$ cat src/rtl/virtio_used_ring_handler_main.sv
// virtio_used_ring_handler_main
//   Device-side used ring writer. Completed descriptor chains arrive on rx and
//   are published to the driver as an in-order request stream on tx. Each
//   element becomes a WRITE_RING request. The new used idx is then published
//   with WRITE_IDX. The driver's suppression state is read back with
//   READ_FLAGS or READ_USED_EVENT, and an interrupt is raised only when the
//   virtio notification rules ask for one.
//
// Ports
//   aclk, areset        clock, asynchronous active-high reset
//   configure_*         [15:0] initial used idx, [16] event_idx enable,
//                       [17] load_idx (honoured only while idle)
//   rx_*                completed element {len[31:0], id[31:0]}
//   tx_*                memory request, tid = request type,
//                       tdata = {element[63:0], offset[15:0]}
//   response_*          16-bit value returned by a flags/used_event read
//   interrupt_*         driver interrupt request
module virtio_used_ring_handler_main #(
    parameter int MAX_BURST_TRANSACTIONS = 16
) (
    input  logic        aclk,
    input  logic        areset,
    input  logic        configure_tvalid,
    output logic        configure_tready,
    input  logic [17:0] configure_tdata,
    input  logic        rx_tvalid,
    output logic        rx_tready,
    input  logic [63:0] rx_tdata,
    output logic        tx_tvalid,
    input  logic        tx_tready,
    output logic [1:0]  tx_tid,
    output logic [79:0] tx_tdata,
    input  logic        response_tvalid,
    output logic        response_tready,
    input  logic [15:0] response_tdata,
    output logic        interrupt_tvalid,
    input  logic        interrupt_tready
);

    if (MAX_BURST_TRANSACTIONS < 1 || MAX_BURST_TRANSACTIONS > 65535) begin : g_bad_max
        $error("MAX_BURST_TRANSACTIONS must lie in 1..65535");
    end

    localparam logic [15:0] LP_MAX_BURST = 16'(MAX_BURST_TRANSACTIONS);

    localparam logic [1:0] TID_WRITE_RING      = 2'd0;
    localparam logic [1:0] TID_WRITE_IDX       = 2'd1;
    localparam logic [1:0] TID_READ_FLAGS      = 2'd2;
    localparam logic [1:0] TID_READ_USED_EVENT = 2'd3;

    typedef enum logic [2:0] {
        S_IDLE,
        S_RING,
        S_IDX,
        S_NOTIFY,
        S_WAIT,
        S_INTERRUPT
    } state_t;

    state_t      r_state;
    logic [15:0] r_ring_idx;    // next ring slot to be written
    logic [15:0] r_used_idx;    // last used idx published to the driver
    logic [15:0] r_old_idx;     // used idx published before r_used_idx
    logic [15:0] r_burst_count;
    logic        r_event_idx;

    logic w_free;
    logic w_rx_hs;
    logic w_need;

    // Decide whether the driver wants to be notified.
    // Flags mode: notify unless NO_INTERRUPT (bit 0) is set.
    // Event mode: notify when used_event falls among the entries just
    // published, i.e. the virtio vring_need_event() test in 16-bit arithmetic.
    function automatic logic f_need(input logic        ev,
                                    input logic [15:0] used_idx,
                                    input logic [15:0] old_idx,
                                    input logic [15:0] resp);
        logic [15:0] v_dist_event;
        logic [15:0] v_dist_old;
        v_dist_event = used_idx - resp - 16'd1;
        v_dist_old   = used_idx - old_idx;
        if (ev) begin
            return v_dist_event < v_dist_old;
        end
        return !resp[0];
    endfunction

    // The tx register can take a new request when empty or draining this cycle.
    assign w_free          = !tx_tvalid || tx_tready;
    assign rx_tready       = (r_state == S_RING) && w_free && (r_burst_count < LP_MAX_BURST);
    assign w_rx_hs         = rx_tvalid && rx_tready;
    assign response_tready = (r_state == S_WAIT);
    assign w_need          = f_need(r_event_idx, r_used_idx, r_old_idx, response_tdata);

    always_ff @(posedge aclk or posedge areset) begin
        if (areset) begin
            r_state          <= S_IDLE;
            r_ring_idx       <= '0;
            r_used_idx       <= '0;
            r_old_idx        <= '0;
            r_burst_count    <= '0;
            r_event_idx      <= 1'b0;
            configure_tready <= 1'b0;
            tx_tvalid        <= 1'b0;
            tx_tid           <= '0;
            tx_tdata         <= '0;
            interrupt_tvalid <= 1'b0;
        end else begin
            configure_tready <= 1'b1;

            if (configure_tvalid && configure_tready) begin
                r_event_idx <= configure_tdata[16];
                if (configure_tdata[17] && (r_state == S_IDLE)) begin
                    r_ring_idx <= configure_tdata[15:0];
                    r_used_idx <= configure_tdata[15:0];
                end
            end

            // Drop valid on acceptance; a request issued below overrides this.
            if (tx_tvalid && tx_tready) begin
                tx_tvalid <= 1'b0;
            end

            case (r_state)
                S_IDLE: begin
                    if (rx_tvalid) begin
                        r_state <= S_RING;
                    end
                end

                S_RING: begin
                    if (w_rx_hs) begin
                        tx_tvalid     <= 1'b1;
                        tx_tid        <= TID_WRITE_RING;
                        tx_tdata      <= {rx_tdata, r_ring_idx};
                        r_ring_idx    <= r_ring_idx + 16'd1;
                        r_burst_count <= r_burst_count + 16'd1;
                    end else if (w_free && (!rx_tvalid || (r_burst_count == LP_MAX_BURST))) begin
                        r_state <= S_IDX;
                    end
                end

                S_IDX: begin
                    if (w_free) begin
                        tx_tvalid     <= 1'b1;
                        tx_tid        <= TID_WRITE_IDX;
                        tx_tdata      <= {64'd0, r_ring_idx};
                        r_old_idx     <= r_used_idx;
                        r_used_idx    <= r_ring_idx;
                        r_burst_count <= '0;
                        r_state       <= S_NOTIFY;
                    end
                end

                S_NOTIFY: begin
                    if (w_free) begin
                        tx_tvalid <= 1'b1;
                        tx_tid    <= r_event_idx ? TID_READ_USED_EVENT : TID_READ_FLAGS;
                        tx_tdata  <= '0;
                        r_state   <= S_WAIT;
                    end
                end

                S_WAIT: begin
                    if (response_tvalid) begin
                        if (w_need) begin
                            interrupt_tvalid <= 1'b1;
                            r_state          <= S_INTERRUPT;
                        end else begin
                            r_state <= S_IDLE;
                        end
                    end
                end

                S_INTERRUPT: begin
                    if (interrupt_tready) begin
                        interrupt_tvalid <= 1'b0;
                        r_state          <= S_IDLE;
                    end
                end

                default: begin
                    r_state <= S_IDLE;
                end
            endcase
        end
    end

endmodule

$ cat config.mk
export PLATFORM = ihp-sg13g2
export DESIGN_NAME = virtio_used_ring_handler_main
export DESIGN_NICKNAME = d
export VERILOG_FILES = /design/src/rtl/virtio_used_ring_handler_main.sv
export SDC_FILE = /design/constraint.sdc
export NUM_CORES = 1
export LEC_CHECK = 0
export BUFFER_PORTS_ARGS = -buffer_cell sg13g2_buf_2
export CAP_MARGIN = 20
export CORE_MARGIN = 22
export CORE_UTILIZATION = 56
export DETAILED_ROUTE_END_ITERATION = 7
export HOLD_SLACK_MARGIN = 0.08
export MAX_ROUTING_LAYER = Metal4
export PLACE_DENSITY = 0.9
export SLEW_MARGIN = 20
export SYNTH_ARGS = -nofsm -noshare
export SYNTH_HDL_FRONTEND = slang
export SYNTH_SLANG_ARGS = --single-unit
$ cat constraint.sdc
create_clock -name aclk -period 3.6 [get_ports aclk]
set_input_delay 0.36 -clock aclk [delete_from_list [all_inputs] [get_ports aclk]]
set_output_delay 0.36 -clock aclk [all_outputs]
set_load 0.01 [all_outputs]
After elaboration in Yosys (flattened, before gate mapping)
Index checks and enable logic that the tools add are counted.
{"block": "word_totals", "word_cells": 95, "register_bits": 153}
{"block": "op_classes", "n_reduce_logical": 22, "eq_ne": 15, "n_lt_le_gt_ge": 2, "n_mux": 40, "add_sub_neg": 5}
{"cell": "2-to-1 mux 80 bit", "count": 3}
{"cell": "one-hot mux 80 bit (3 select lines)", "count": 1}
{"cell": "2-to-1 mux 16 bit", "count": 10}
{"cell": "adder 16 x 1 -> 16 bit, second input constant", "count": 2}
{"cell": "one-hot mux 16 bit (2 select lines)", "count": 1}
{"cell": "subtractor 16 bit", "count": 2}
{"cell": "2-to-1 mux 3 bit", "count": 8}
{"cell": "one-hot mux 3 bit (6 select lines)", "count": 1}
{"cell": "== test 16 x 5 -> 1 bit, second input constant", "count": 1}
{"cell": "< comparator 16 bit", "count": 1}
{"cell": "< comparator 16 x 5 -> 1 bit, second input constant", "count": 1}
{"cell": "subtractor 16 x 1 -> 16 bit, second input constant", "count": 1}
{"cell": "!= test 2 bit, second input constant", "count": 7}
{"cell": "2-to-1 mux 1 bit", "count": 10}
{"cell": "AND reduction 4 bit", "count": 2}
{"cell": "logical AND 1 bit", "count": 7}
{"cell": "AND reduction 7 bit", "count": 1}
{"cell": "== test 3 x 2 -> 1 bit, second input constant", "count": 2}
{"cell": "== test 3 bit, second input constant", "count": 2}
{"cell": "2-to-1 mux 2 bit", "count": 3}
{"cell": "one-hot mux 2 bit (3 select lines)", "count": 1}
{"cell": "!= test 2 x 1 -> 1 bit, second input constant", "count": 2}
{"cell": "one-hot mux 1 bit (2 select lines)", "count": 2}
{"cell": "nonzero test 2 bit", "count": 2}
{"cell": "8 further kinds", "count": 11}

Logic depth before layout (Yosys ltp)
Gate-level depths: netlist of run 1.
{"block": "logic_depth", "ltp_word": 8, "depth_mapped": 17, "depth_no_buf": 13}

Worst setup path before layout of run 1
No wires, ideal clock.
{"block": "synth_path", "path_type": "input-to-reg", "from": "input response_tdata[1]", "to": "register interrupt_tvalid", "stages": 13, "arrival_ps": 2121, "required_ps": 3471, "path_slack_ps": 1351, "path_cell_list": "buf_2 -> nor2b_2 -> a221oi_1 -> a21oi_1 -> or4_1 -> a221oi_1 -> o21ai_1 -> xnor2_1 -> nor2b_2 -> a221oi_1 -> a221oi_1 -> a221oi_1 -> o21ai_1"}
{"block": "synth_between", "elab_chain_len": 7}
{"element": "start, declared", "line": "35", "source": "input logic [15:0] response_tdata,"}
{"element": "subtractor 16 bit", "line": "81", "source": "v_dist_event = used_idx - resp - 16'd1;"}
{"element": "subtractor 16 x 1 -> 16 bit", "line": "81"}
{"element": "< comparator 16 bit", "line": "84", "source": "return v_dist_event < v_dist_old;"}
{"element": "2-to-1 mux 1 bit", "line": "83", "source": "if (ev) begin"}
{"element": "2-to-1 mux 1 bit", "line": "86", "source": "return !resp[0];"}
{"element": "!= test 2 x 1 -> 1 bit (no source line)"}
{"element": "AND reduction 4 bit (no source line)"}
{"element": "end signal, assigned", "line": "108", "source": "interrupt_tvalid <= 1'b0;"}
{"element": "end signal, assigned", "line": "168", "source": "interrupt_tvalid <= 1'b1;"}
{"element": "end signal, assigned", "line": "178", "source": "interrupt_tvalid <= 1'b0;"}
{"element": "end, declared", "line": "36", "source": "output logic interrupt_tvalid,"}
No other way between the ends. The select of a mux whose other input is x is not followed.
A chain may end at the register's enable or synchronous reset.

Final worst setup path of run 1
{"block": "layout_path", "from": "register r_used_idx[2]", "to": "register interrupt_tvalid"}
{"block": "layout_between", "elab_chain_len": 7, "word_cells_on_any_way": 8, "classes_between": "3 x add/sub; 1 x order compare; 1 x eq/ne; 2 x mux; 1 x reduce/logical"}
{"element": "start, declared", "line": "62", "source": "logic [15:0] r_used_idx;"}
{"element": "start signal, assigned", "line": "116", "source": "r_used_idx <= configure_tdata[15:0];"}
{"element": "start signal, assigned", "line": "150", "source": "r_used_idx <= r_ring_idx;"}
{"element": "subtractor 16 bit", "line": "81"}
{"element": "subtractor 16 x 1 -> 16 bit", "line": "81"}
{"element": "< comparator 16 bit (*)", "line": "84"}
{"element": "2-to-1 mux 1 bit (*)", "line": "83"}
{"element": "2-to-1 mux 1 bit (*)", "line": "86"}
{"element": "!= test 2 x 1 -> 1 bit (no source line) (*)"}
{"element": "AND reduction 4 bit (no source line) (*)"}
Every way passes the cells marked *; elsewhere a longest branch is shown, timed or not. The select of a mux whose other input is x is not followed.

==> impl.org, run 1 <==
** STA
- Sum of negative setup slack :: 0 ns
- Period Utilization, post-route :: 75.2%
- The number of pins with negative max-slew slack in the final report came to 0.
- Max-fanout violation count :: 1
- Setup repair after global routing left no endpoint under its margin.
- Slew of the pin with the lowest slew margin :: 0.467 ns
- The worst path meets setup with around 0.89 ns of slack.
- Measured against its own limit, the worst slew margin works out to between 80% and 90%.
- The routed design could run at a clock period as short as around 2.7 ns.
- Peak Freq :: 0.370 GHz
- Setup skew after layout :: just under 0.009 ns
- The final number of hold-violating endpoints came to 0.
- Setup violations remaining at the end of the flow were counted as 0.

** Routing
- Using the TritonRoute via totals, the vias-per-cell ratio works out to approximately 6.3.
- For this block, the via count after detailed routing is 8341.
- The final layout contains routed wiring with a total length of 33.9 mm.
- Drt pass-1 iters :: 5
- For this run, design rule violations remaining after detail routing come to 0.
- The detailed router finished its first iteration with ~560 violations.
- Average wire per cell in the routed design :: ~26 um
- Remaining antenna violation count :: 0

** Critical path
- Top fanout value on the critical path :: 7
- CP cell instances :: buf_1 -> inv_2 -> a221oi_1 -> or2_1 -> a221oi_1 -> buf_1 -> mux2_1 -> nor4_1 -> a22oi_1 -> nor3_1 -> nor3_1 -> o21ai_1 -> a221oi_1 -> a221oi_1 -> o21ai_1
- STA puts the critical path data arrival time at 2.94 ns.
- Worst path max stage delay :: 0.35 ns
- Start-to-end type of the worst setup path :: flip-flop to flip-flop
- The worst setup path is captured at a flip-flop.
- Dominant delay contributor by cell family on the critical path :: compound AO/OA/AOI/OAI gates
- The critical path contains buffers and inverters numbering 3 combined.
- The worst register-to-register path ends at interrupt_tvalid$_DFFE_PP0P_.
- Origin of the worst setup path :: r_used_idx[2]$_DFF_PP0_
- Capture point of the worst path :: interrupt_tvalid$_DFFE_PP0P_
- For flop-to-flop paths, the worst setup slack is 0.89 ns.
- The worst register-to-register path begins at r_used_idx[2]$_DFF_PP0_.
- In this run the number of cells on the critical path is 15.
- The worst setup path is launched from a flip-flop.
- Cell type with the highest occurrence count on the critical path :: sg13g2_a221oi_1
- Data on the critical path is required at its endpoint by 3.84 ns.
- CP max-delay cell :: sg13g2_a221oi_1
- For the worst flop-to-flop path, the logic depth is 15.

** Flow run
- Across the run, the number of max-cap violations was 0.

** Die
- Standard-cell rows :: 44
- In this run the vertical extent of the chip is 213 um.
- Tapcells :: 0
- Once the floorplan was initialized, standard cells occupied 57.1% of the core.
- From left edge to right edge, the die measures 213 um.
- The die covers about 45000 um^2.
- The total area inside the core boundary comes to 28000 um^2.
- For this design the top-level I/O count stands at 192.

** Synth
- Cell taking the most area after synthesis :: sg13g2_dfrbpq_1
- Sequential cell area fraction in the yosys report :: 46.9%
- Main flop type after synthesis :: sg13g2_dfrbpq_1
- Warnings, synthesis :: 1
- The netlist uses 38 different library cells.
- Synthesis inferred 153 register bits.
- The synthesized design devotes to its leading area cell type 46.9% of total area.
- Syn Nets :: approximately 1200
- Synthesis produced a netlist whose cell count is 1067.
- Most area-consuming cells after synthesis :: sg13g2_dfrbpq_1, sg13g2_a22oi_1, sg13g2_nand2_1, sg13g2_inv_1, sg13g2_o21ai_1
- Summing every instance area after synthesis gives 16000 um^2.
- Mean area per synthesized cell :: 15.0 um^2

** Status
- The checks that failed: max-fanout violations.
- Result of the run :: finished, violations left

** Min path
- Counting instances, the worst hold path has a depth of 3.
- The worst hold path belongs to the class input port to flip-flop.

** Placement
- Port buffering added 191 buffers.
- Once placement finished, the instance area stood at 17700 um^2.
- In this run, placement finished with an instance count of 1263.
- At the end of routability-driven placement, the weighted congestion stood at between 0.7 and 0.8.
- Prior to clock tree synthesis, the placed netlist has a worst setup slack of 0.915 ns.
- Hpwl dp :: 26.5 mm

** Cells and area
- The sequential cells in the finished layout cover a total of 7500 um^2.
- Area growth from synthesis to layout :: 20.1%
- Antenna diodes :: 0
- Utilization after layout :: 68.6%
- In the final layout, the multi-input gates occupy 7130 um^2.
- Number of nets at the end of the flow :: 1419
- Fraction of layout cells with a size suffix above 1 :: 19.2%
- The filler cells instantiated in the layout total 1257.
- Final cell count without fillers :: 1319
- Once layout is done, the placed cells without fillers occupy around 19000 um^2.

** Clocking
- Resized cells post-CTS :: 0
- Clk sinks :: 153
- # hold bufs at CTS :: 0
- Post-CTS repair timing setup buffer count :: 0
- TritonCTS built the clock tree.
- Clock transition at the registers of the reported paths :: 0.03 ns
- Clock latency on the worst-skew pair, taken at its later pin, is 0.37 ns.
- Deepest level of the CTS H-tree :: 5
- Longest Clk Path Bufs :: 3
- CTS root buffer :: sg13g2_buf_8
- Clock buffers created by TritonCTS :: between 40 and 50

** Global route
- The number of antenna violations at the first check in global routing came to 0.
- The via count of the first global-routing pass was 8222.
- The first global-routing pass estimated 53.0 mm of wire.
- Global routing finished with a remaining overflow of 0.
- All-layer global routing usage :: between 10% and 20%
- Entering global routing, the biggest net connects 17 pins.

** Power and ir drop
- Worst IR drop on VDD :: 6000 uV
- Power spread over the standard cell area amounts to 448 nW/um^2.
- In this run the static leakage power is 701 nW.
==> worst min path at each step <==
stage,endpoint,startpoint
global placement,r_used_idx[6]$_DFF_PP0_,r_used_idx[6]$_DFF_PP0_
floorplan,r_burst_count[15]$_DFFE_PP0P_,r_burst_count[15]$_DFFE_PP0P_
finish,tx_tdata[37]$_DFFE_PP0P_,rx_tdata[21]
detailed placement,tx_tid[1]$_DFFE_PP0P_,tx_tid[1]$_DFFE_PP0P_
global route,r_event_idx$_DFFE_PP0P_,configure_tdata[16]
CTS,r_event_idx$_DFFE_PP0P_,configure_tdata[16]
==> cell usage after synthesis, types with 26 or more instances <==
cell and count:
sg13g2_a21oi_1 55, sg13g2_a221oi_1 31, sg13g2_a22oi_1 99, sg13g2_buf_1 67, sg13g2_dfrbpq_1 153, sg13g2_inv_1 120, sg13g2_nand2_1 97, sg13g2_nand2b_1 34
sg13g2_nand3_1 33, sg13g2_nor2_1 64, sg13g2_nor2b_1 35, sg13g2_o21ai_1 68, sg13g2_xnor2_1 26
==> metrics by stage <==
stage | hold WS (ns) | total power [W]
after global placement | 0.268 | 0.00654
after global routing | 0.133 | 0.00910
after CTS | 0.156 | 0.00859
final | 0.183 | 0.00860
after floorplan | 0.261 | 0.00588
after detailed placement | 0.283 | 0.00666
==> layout make-up <==
type / instances / area share, %
clock buffer: 49 / 7.83
clock inverter: 7 / 0.198
inverter: 122 / 3.47
multi-input combinational: 707 / 37.1
sequential: 153 / 39.0
tie: 1 / 0.0378
timing repair buffer: 280 / 12.4
==> kinds of logic (layout without fill, tap and decap cells) <==
kind of cell,Yosys count,after routing,synth area share [%]
xor gates and xnor gates,35,35,3.18
AOI/OAI and AO/OA,268,268,17.7
DFF,153,153,46.9
muxes,22,22,2.50
other,1,1,0.0454
buffers and inverters,206,458,8.59
and+or+nand+nor,382,382,21.1
==> layout by cell type, fill, tap and decap left out, types with 33 or more instances in the layout <==
cell type          n
sg13g2_a21oi_1    55
sg13g2_a22oi_1    99
sg13g2_buf_1      89
sg13g2_buf_2     191
sg13g2_buf_8      33
sg13g2_dfrbpq_1  153
sg13g2_inv_1     127
sg13g2_nand2_1    97
sg13g2_nand2b_1   34
sg13g2_nand3_1    33
sg13g2_nor2_1     64
sg13g2_nor2b_1    35
sg13g2_o21ai_1    68
==> flip-flops by register name, indices dropped and copies added (netlist names), 2 cells and up <==
name	count
tx_tdata	80
r_state	3
r_ring_idx	16
r_used_idx	16
r_old_idx	16
tx_tid	2
r_burst_count	16
==> tightest hold or removal path, cell delays in order <==
cell and delay (ns):
sg13g2_buf_2 0.06, sg13g2_a22oi_1 0.07, sg13g2_inv_1 0.03
==> metal layers <==
layer   wire length [um]  vias up  GRT usage, %
Metal5                 0        -             -
Metal1                 -     4279             -
Metal2             16800     3770          24.6
Metal3             15400      292          15.8
Metal4              1700        0         0.375
==> power by group <==
part	total (W)	switching (W)	internal, W
clock network	0.00189	0.000570	0.00132
registers	0.00348	0.000322	0.00316
logic	0.00323	0.00186	0.00138
total	0.00860	0.00275	0.00585
Note: power is estimated with default switching activity, not from simulation.
==> inputs of run 2 (changes only) <==
--- a/config.mk
+++ b/config.mk
@@ -5,14 +5,15 @@
 export SDC_FILE = /design/constraint.sdc
 export NUM_CORES = 1
 export LEC_CHECK = 0
+export ABC_AREA = 1
 export BUFFER_PORTS_ARGS = -buffer_cell sg13g2_buf_2
 export CAP_MARGIN = 20
 export CORE_MARGIN = 22
-export CORE_UTILIZATION = 56
+export CORE_UTILIZATION = 50
 export DETAILED_ROUTE_END_ITERATION = 7
 export HOLD_SLACK_MARGIN = 0.08
 export MAX_ROUTING_LAYER = Metal4
-export PLACE_DENSITY = 0.9
+export PLACE_DENSITY = 0.86
 export SLEW_MARGIN = 20
 export SYNTH_ARGS = -nofsm -noshare
 export SYNTH_HDL_FRONTEND = slang
==> constraint.sdc (replaced) <==
create_clock -name aclk -period 2.2 [get_ports aclk]
set_input_delay 0.22 -clock aclk [delete_from_list [all_inputs] [get_ports aclk]]
set_output_delay 0.22 -clock aclk [all_outputs]
set_load 0.01 [all_outputs]
==> impl.org, run 2 <==
** Status
- Result of the run :: finished, violations left
- The checks that failed: max-fanout violations, negative setup slack.

** Critical path
- Slack of the worst reg-to-reg path :: -0.20 ns
- The worst setup path is captured at a flip-flop.
- For this design, the slowest cell found on the critical path is sg13g2_dfrbpq_2.
- Depth of the most critical reg-to-reg path :: 28
- STA classifies the critical path startpoint as a flip-flop.
- Cell type with the highest occurrence count on the critical path :: sg13g2_buf_1
- Worst reg2reg path endpoint :: r_used_idx[1]$_DFF_PP0_
- In this design, the stage delay of the slowest critical-path cell is 0.23 ns.
- Along the worst path, the maximum fanout reaches 5.
- Start-to-end type of the worst setup path :: flip-flop to flip-flop
- FF-to-FF Start :: r_used_idx[1]$_DFF_PP0_
- Arrival time of the worst setup path :: 2.64 ns
- For the worst setup path, the data required time is 2.44 ns.

** Synth
- Unique cell type count in the Yosys netlist :: 27
- Main flop type after synthesis :: sg13g2_dfrbpq_1
- By count the netlist is led by sg13g2_nand2_1, sg13g2_inv_1, sg13g2_dfrbpq_1.
- Register bit total from synthesis :: about 150
- For this run, the number of Yosys warnings is 1.
- Synthesis produced a netlist whose cell count is 1054.
- Sequential cell area fraction in the yosys report :: about half
- Most common cell in the synthesized netlist :: sg13g2_nand2_1
- sg13g2_dfrbpq_1 takes more of the synthesized area than any other cell.
- After synthesis, the largest area contributor takes up 51.0% of total cell area.
- Mean area per synthesized cell :: ~14 um^2
- The synthesized netlist occupies a cell area of 14700 um^2.
- The number of nets handed over by synthesis was between 1000 and 1500.
- Sorting the synthesized cells by area gives the leading types as sg13g2_dfrbpq_1, sg13g2_nand2_1, sg13g2_o21ai_1, sg13g2_inv_1, sg13g2_nor2_1.

** STA
- Period Utilization, post-route :: 109%
- Hold Vio Cnt, Final :: 0
- Min setup slack post-route :: -0.195 ns
- Sum of negative setup slack :: -0.583 ns
- Setup repair after global routing could not meet its margin everywhere.
- Normalized max-slew margin :: 84.8%
- Peak Freq :: 0.417 GHz
- Across the routed clock network, the largest skew measured is roughly 0.0084 ns.
- The tightest hold path in the finished design has a slack of roughly 0.12 ns.
- Max-fanout violation count :: 1
- Setup violations remaining at the end of the flow were counted as 4.
- Clock period minus final worst setup slack :: 2.40 ns
- The number of pins with negative max-slew slack in the final report was 0.
- For the pin with the worst max-slew slack, the measured transition is 0.380 ns.

** Power and ir drop
- Summing internal, switching and leakage power gives 0.0144 W.
- Static Leak :: 745 nW
- Internal power :: 0.00972 W
- Of the total power, the clock network draws 21.9%.
- Worst IR drop on VDD :: 34300 uV
- In this run switching power makes up 32.6% of total power.
- Part of the total power dissipated in sequential elements :: 41.9%
- Switching power summed over all nets :: 0.00470 W
- Power share of the combinational group :: 36.2%
- Dividing total power by cell area gives a power density of 726 nW/um^2.

** Cells and area
- In the final design database the tool counted 1562 nets.
- 0 antenna diodes ended up in the layout.
- The multi-input combinational cells in the finished layout cover a total of between 5000 and 6000 um^2.
- Across the whole layout, storage elements account for approximately 7500 um^2.
- The layout has 1308 filler cells.
- The finished cells cover 19900 um^2.
- tx_tdata holds more flip-flops than any other register.
- The register with the most flip-flops in the layout has 80 of them.
- Top library cells by usage in the layout, fill and taps aside :: sg13g2_nand2_1, sg13g2_buf_2, sg13g2_inv_1
- Relative to the synthesized area, the layout overhead comes to 35.2%.
- Measured on the finished design, the core utilization comes to between 60 and 70%.
- Fraction of layout cells with a size suffix above 1 :: 21.9%
- Leaving out fill and tap cells, the most frequent cell in the layout is sg13g2_nand2_1.

** Min path
- Beginning of the worst hold path :: configure_tdata[3]
- Along the worst hold path, the cell count comes to 3.
- Path type of the worst min-delay path :: input port to flip-flop
- Hold path endpoint :: r_ring_idx[3]$_DFF_PP0_

** Placement
- At the end of routability-driven placement, the weighted congestion stood at 0.674.
- During placement, the flow inserted port buffers numbering between 150 and 200.
- Placement-stage cell area :: between 15000 and 20000 um^2
- Hpwl dp :: ~26 mm

** Die
- Total die area :: 46400 um^2
- In this run the vertical extent of the chip is around 220 um.
- Standard-cell rows :: 45
- Starting Density :: 50.5%
- The design received a total of 0 well taps at floorplan.
- # IOs :: 192
- Measured along the x axis, the die boundary spans 215 um.
- Core outline area :: 29100 um^2

** Routing
- Total Metal4 wirelength after detailed routing :: 3.94 mm
- The highest metal layer carrying signal wires in the routed design is Metal4.
- Wire length the detailed router placed on Metal2 :: 21.6 mm
- Final Routed Wirelength :: 39.3 mm
- DRC viols :: 0
- Routed vias :: around 8500
- Drt pass-1 iters :: 6
- For this block, the initial DRC count from the detailed router was 657.
- Average wire per cell in the routed design :: about 27 um
- Vias per cell :: slightly below 6
- Remaining antenna violation count :: 0
- Metal3 wire length :: 13.8 mm

** Clocking
- Clock latency on the worst-skew pair, taken at its later pin, is 0.37 ns.
- CTS root buffer :: sg13g2_buf_8
- Clock transition at the registers of the reported paths :: 0.03 ns
- Longest Clk Path Bufs :: 3
- Clk sinks :: between 150 and 200
- CTS tree :: built
- Clock buffers created by TritonCTS :: between 40 and 50
- The clock tree synthesis step divided the H-tree into 5 levels.

** Global route
- The via count of the first global-routing pass came to 7994.
- Initial antenna violation count :: 0
- Remaining global-route overflow :: 0
- Entering global routing, the biggest net connects 17 pins.
- Global routing used 14.5% of the available tracks across all layers.
- The first global-routing pass estimated 55.2 mm of wire.

** Flow run
- Count of max-cap constraint violations :: 0
-- run 2: cell types whose count changed after synthesis, moves of 16 or more --
cell	change
sg13g2_mux2_1	-22
sg13g2_buf_1	-34
sg13g2_nor3_1	-16
sg13g2_nand3_1	+19
sg13g2_nand2b_1	-23
sg13g2_nand2_2	+37
sg13g2_and2_1	-21
sg13g2_nor2b_1	-17
sg13g2_inv_1	+67
sg13g2_a22oi_1	-75
sg13g2_o21ai_1	+46
sg13g2_a221oi_1	-31
sg13g2_nand2_1	+126
sg13g2_nor2_1	+29
-- run 2: logic make-up (layout without fill, tap and decap cells) --
logic type	Yosys count	after routing	share of synthesized area, %
compound gates	179	179	11.4
xor+xnor	33	33	3.26
buf+inv	229	637	9.21
flops	153	153	51.0
other cells	1	1	0.0494
simple gates	459	459	25.1
-- run 2: cell type report --
cell class / instances / area share, %
Tie cell: 1 / 0.0365
Timing Repair Buffer: 389 / 19.5
Multi-Input combinational cell: 671 / 29.5
Clock inverter: 7 / 0.192
Sequential cell: 153 / 37.8
Clock buffer: 49 / 7.57
Inverter: 192 / 5.39
-- run 2: critical path, delay by kind of cell (launching register included) --
| kind | cells | cell delay [ns] |
|---|---|---|
| buf+inv | 27 | 1.96 |
| compound gates | 1 | 0.06 |
| flops | 1 | 0.23 |
-- run 2: worst max path at each step --
stage | from | to | slack (ns) | cells after the start
6_report | r_used_idx[1]$_DFF_PP0_ | r_used_idx[1]$_DFF_PP0_ | -0.20 | 28
5_1_grt | r_used_idx[1]$_DFF_PP0_ | interrupt_tvalid$_DFFE_PP0P_ | -0.31 | 30
4_1_cts | r_old_idx[1]$_DFFE_PP0P_ | interrupt_tvalid$_DFFE_PP0P_ | 0.03 | 26
3_5_place_dp | response_tdata[0] | interrupt_tvalid$_DFFE_PP0P_ | -0.03 | 27
3_3_place_gp | response_tdata[0] | interrupt_tvalid$_DFFE_PP0P_ | 0.03 | 27
2_1_floorplan | response_tdata[0] | interrupt_tvalid$_DFFE_PP0P_ | 0.25 | 26
-- run 2: per-layer routing --
layer   global-route usage, %  vias to the layer above
Metal3                   13.4                      443
Metal1                      -                     4204
Metal2                   29.2                     3885
Metal5                      -                        -
Metal4                   1.42                        0
-- run 2: power by group through the flow --
| stage | Sequential [W] | Combinational [W] | Clock [W] |
|---|---|---|---|
| detailed placement | 0.00600 | 0.00473 | 0 |
| CTS | 0.00598 | 0.00485 | 0.00312 |
| finish | 0.00604 | 0.00522 | 0.00315 |
| floorplan | 0.00599 | 0.00312 | 0 |
| global route | 0.00612 | 0.00576 | 0.00328 |
| global placement | 0.00596 | 0.00455 | 0 |
-- run 2: timing repair --
item	4_1_cts	5_1_grt
setup buffers	1	45
resized for setup	1	18
hold buffers	74	0
setup endpoints to repair	2	25
pin swaps	1	20
endpoints found under the hold margin	73	0
-- run 2: stage by stage --
step           cells  worst slack, ns
2_1_floorplan   1054            0.253
6_report        1462           -0.195
4_1_cts         1417           0.0270
3_3_place_gp    1285           0.0258
3_5_place_dp    1286          -0.0303
5_1_grt         1462           -0.310
==> inputs of run 3 (changes only) <==
--- a/config.mk
+++ b/config.mk
@@ -6,14 +6,14 @@
 export NUM_CORES = 1
 export LEC_CHECK = 0
 export ABC_AREA = 1
-export BUFFER_PORTS_ARGS = -buffer_cell sg13g2_buf_2
 export CAP_MARGIN = 20
 export CORE_MARGIN = 22
-export CORE_UTILIZATION = 50
+export CORE_UTILIZATION = 57
 export DETAILED_ROUTE_END_ITERATION = 7
+export DONT_BUFFER_PORTS = 1
 export HOLD_SLACK_MARGIN = 0.08
 export MAX_ROUTING_LAYER = Metal4
-export PLACE_DENSITY = 0.86
+export PLACE_DENSITY = 0.87
 export SLEW_MARGIN = 20
 export SYNTH_ARGS = -nofsm -noshare
 export SYNTH_HDL_FRONTEND = slang
==> impl.org, run 3 (synthesized netlist as in run 2, its figures left out) <==
** STA
- Setup repair after global routing could not meet its margin everywhere.
- Derived from the worst setup path, the maximum achievable clock frequency is 0.428 GHz.
- In the finished design, the share of the clock period the worst path needs comes to 106%.
- The number of max-fanout violations in the final report came to 1.
- On the final layout, the worst clock skew is 0.00639 ns.
- The number of pins with negative max-slew slack in the final report came to 0.
- Clock period minus final worst setup slack :: approximately 2.3 ns
- Setup violations remaining at the end of the flow were counted as 3.
- Hold Vio Cnt, Final :: 0
- Setup slack on the critical path of the routed design comes to -0.138 ns.
- The worst pin sits at a relative slew slack of 83.5%.
- At the pin with the least slew margin, the transition time is 0.414 ns.

** Min path
- For hold timing, the worst endpoint is r_state[1]$_DFFE_PP0P_.
- Beginning of the worst hold path :: interrupt_tready
- Path type of the worst min-delay path :: input port to flip-flop
- Along the worst hold path, the cell count comes to 4.

** Critical path
- The worst register-to-register path ends at interrupt_tvalid$_DFFE_PP0P_.
- Dominant delay contributor by cell family on the critical path :: simple AND/OR/NAND/NOR gates
- Kind of start point of the critical path :: flip-flop
- Worst path max stage delay :: 0.23 ns
- The worst register-to-register path has a setup slack of -0.14 ns.
- Start-to-end type of the worst setup path :: flip-flop to flip-flop
- For this design, the slowest cell found on the critical path is sg13g2_dfrbpq_2.
- Along the worst path, the maximum fanout reaches 5.
- The critical path starts at r_used_idx[1]$_DFF_PP0_.
- FF-to-FF Start :: r_used_idx[1]$_DFF_PP0_
- Crit path required time :: 2.45 ns
- Depth of the most critical reg-to-reg path :: 28
- Sort of element at the end of the critical path :: flip-flop
- Worst Path Buf+Inv :: 3
- At the worst endpoint, the arrival time is 2.58 ns.
- Counting stages on the worst path, the most repeated cell is sg13g2_nand2_2.

** Routing
- For this block, wires on Metal2 add up to approximately 20 mm.
- Vias per cell :: 6.18
- Total Metal4 wirelength after detailed routing :: 3.33 mm
- DRC viols :: 0
- Wire segments on Metal3 add up to between 10 and 15 mm in the final route.
- The routed layout has 7787 vias.
- Remaining antenna violation count :: 0
- Dividing the detail-routed wire length by the instance count gives 28.3 um.
- Initial DRC Count :: 626
- Wires add up to between 30 and 40 mm.
- Drt pass-1 iters :: 4

** Placement
- The placed instances occupy a cell area of 14900 um^2.
- Worst slack, placed :: -0.0511 ns
- The wire-length estimate of the detail-placed layout is 24.1 mm.
- The congestion estimate from routability-driven global placement came to 0.685.
- Port buffering added 0 buffers.

** Cells and area
- The layout has 1091 filler cells.
- Area growth from synthesis to layout :: 23.8%
- Number of nets at the end of the flow :: roughly 1400
- Flip-flop count of the largest register, all copies and words added :: 80
- In the layout the commonest cells are sg13g2_nand2_1, sg13g2_inv_1, sg13g2_dfrbpq_1.
- Final non-filler cell area :: 18200 um^2
- Most common cell after layout, fill and taps aside :: sg13g2_nand2_1
- Antenna diodes :: 0
- Reg area :: 7500 um^2
- Summing all multi-input logic gate instances after layout gives 5900 um^2.
- More flip-flops sit in one register than any other, and that register is tx_tdata.
- Fraction of layout cells with a size suffix above 1 :: 10.5%

** Global route
- Global routing consumed, over all layers together, about 15% of the routing resources.
- Initial antenna violation count :: 0
- Wire length of the first global-routing pass :: 53.2 mm
- The via count of the first global-routing pass came to 7349.
- Pin count of the biggest net entering global routing :: 17
- After global routing the overflow that remains totals 0.

** Power and ir drop
- Worst IR drop on VDD :: 7910 uV
- Power per cell area :: 765 nW/um^2
- Static Leak :: 605 nW

** Clocking
- Insertion delay of the later-clocked pin in the worst-skew pair :: 0.37 ns
- Clock-pin slew was measured on the worst setup and hold paths at 0.03 ns.
- TritonCTS built the clock tree.
- The H-tree was split into 5 levels.
- Longest Clk Path Bufs :: 3
- Clock buffers created by TritonCTS :: 49
- CTS root buffer :: sg13g2_buf_8
- Clk sinks :: 153

** Die
- Horizontal extent of the die :: between 200 and 250 um
- For this design the top-level I/O count stands at approximately 190.
- During tapcell insertion the tool placed 0 well taps.
- The initialized floorplan defines 42 standard-cell rows.
- The floorplan step defined a die boundary enclosing 41800 um^2.
- Die Span Y :: 205 um
- For this configuration, the core starts out at a cell density of between 50% and 60%.
- Core outline area :: 25500 um^2

** Status
- Result of the run :: finished, violations left
- Violated checks :: max-fanout violations, negative setup slack

** Flow run
- Count of max-cap constraint violations :: 0
## run 3: changes by cell type in the layout (fill, tap and decap cells not counted), sizes merged
cell,delta
buf,-212
dlygate4sd3,+11
## run 3: layout make-up
class / count / share of cell area (%)
inverters: 192 / 5.87
multi-input cells: 671 / 32.5
tie cells: 1 / 0.0399
clock buffers: 49 / 8.27
repair buffers: 188 / 11.9
clock inverters: 7 / 0.210
flip-flops and latches: 153 / 41.3
## run 3: report_power, final
group          internal, W  switching (W)
registers          0.00547       0.000883
logic              0.00171        0.00271
clock network      0.00216       0.000978
## run 3: what timing repair did
action,4_1_cts,5_1_grt
hold endpoints to repair,99,0
endpoints found under the setup margin,3,48
hold buffers,85,0
setup buffers,31,7
pin swaps,12,8
gates resized for setup,8,16
## run 3: per-stage QoR
| step | hold WS (ns) | TNS (ns) | utilization (%) | power, W | instances |
|---|---|---|---|---|---|
| after floorplan | 0.254 | 0 | - | 0.00911 | 1054 |
| after global placement | 0.263 | 0 | 58.6 | 0.00998 | 1086 |
| after detailed placement | 0.270 | -0.118 | 58.6 | 0.0102 | 1086 |
| after CTS | 0.106 | 0 | 71.1 | 0.0136 | 1258 |
| after global routing | 0.135 | -1.82 | 71.5 | 0.0147 | 1261 |
| final | 0.124 | -0.377 | 71.5 | 0.0139 | 1261 |
## run 3: worst max-delay path by stage
stage	to	slack, ns	depth (start not counted)
floorplan	interrupt_tvalid$_DFFE_PP0P_	0.25	26
CTS	interrupt_tvalid$_DFFE_PP0P_	0.005	27
finish	interrupt_tvalid$_DFFE_PP0P_	-0.14	28
global placement	interrupt_tvalid$_DFFE_PP0P_	0.04	25
global route	interrupt_tvalid$_DFFE_PP0P_	-0.36	28
detailed placement	interrupt_tvalid$_DFFE_PP0P_	-0.05	25
## run 3: layer usage
| metal | up-vias | GRT usage (%) | part of all wire (%) |
|---|---|---|---|
| Metal3 | 403 | 13.8 | 36 |
| Metal1 | 3803 | - | - |
| Metal2 | 3581 | 31.6 | 55 |
| Metal5 | - | - | 0 |
| Metal4 | 0 | 1.51 | 9.4 |
## run 3: worst register-to-register path, delay by kind of cell, from the launching register on
| family | cells | stage delay (ns) |
|---|---|---|
| AO/OA/AOI/OAI | 2 | 0.17 |
| XOR/XNOR | 1 | 0.14 |
| buffers and inverters | 3 | 0.24 |
| flip-flops | 1 | 0.23 |
| AND/OR/NAND/NOR | 22 | 1.46 |
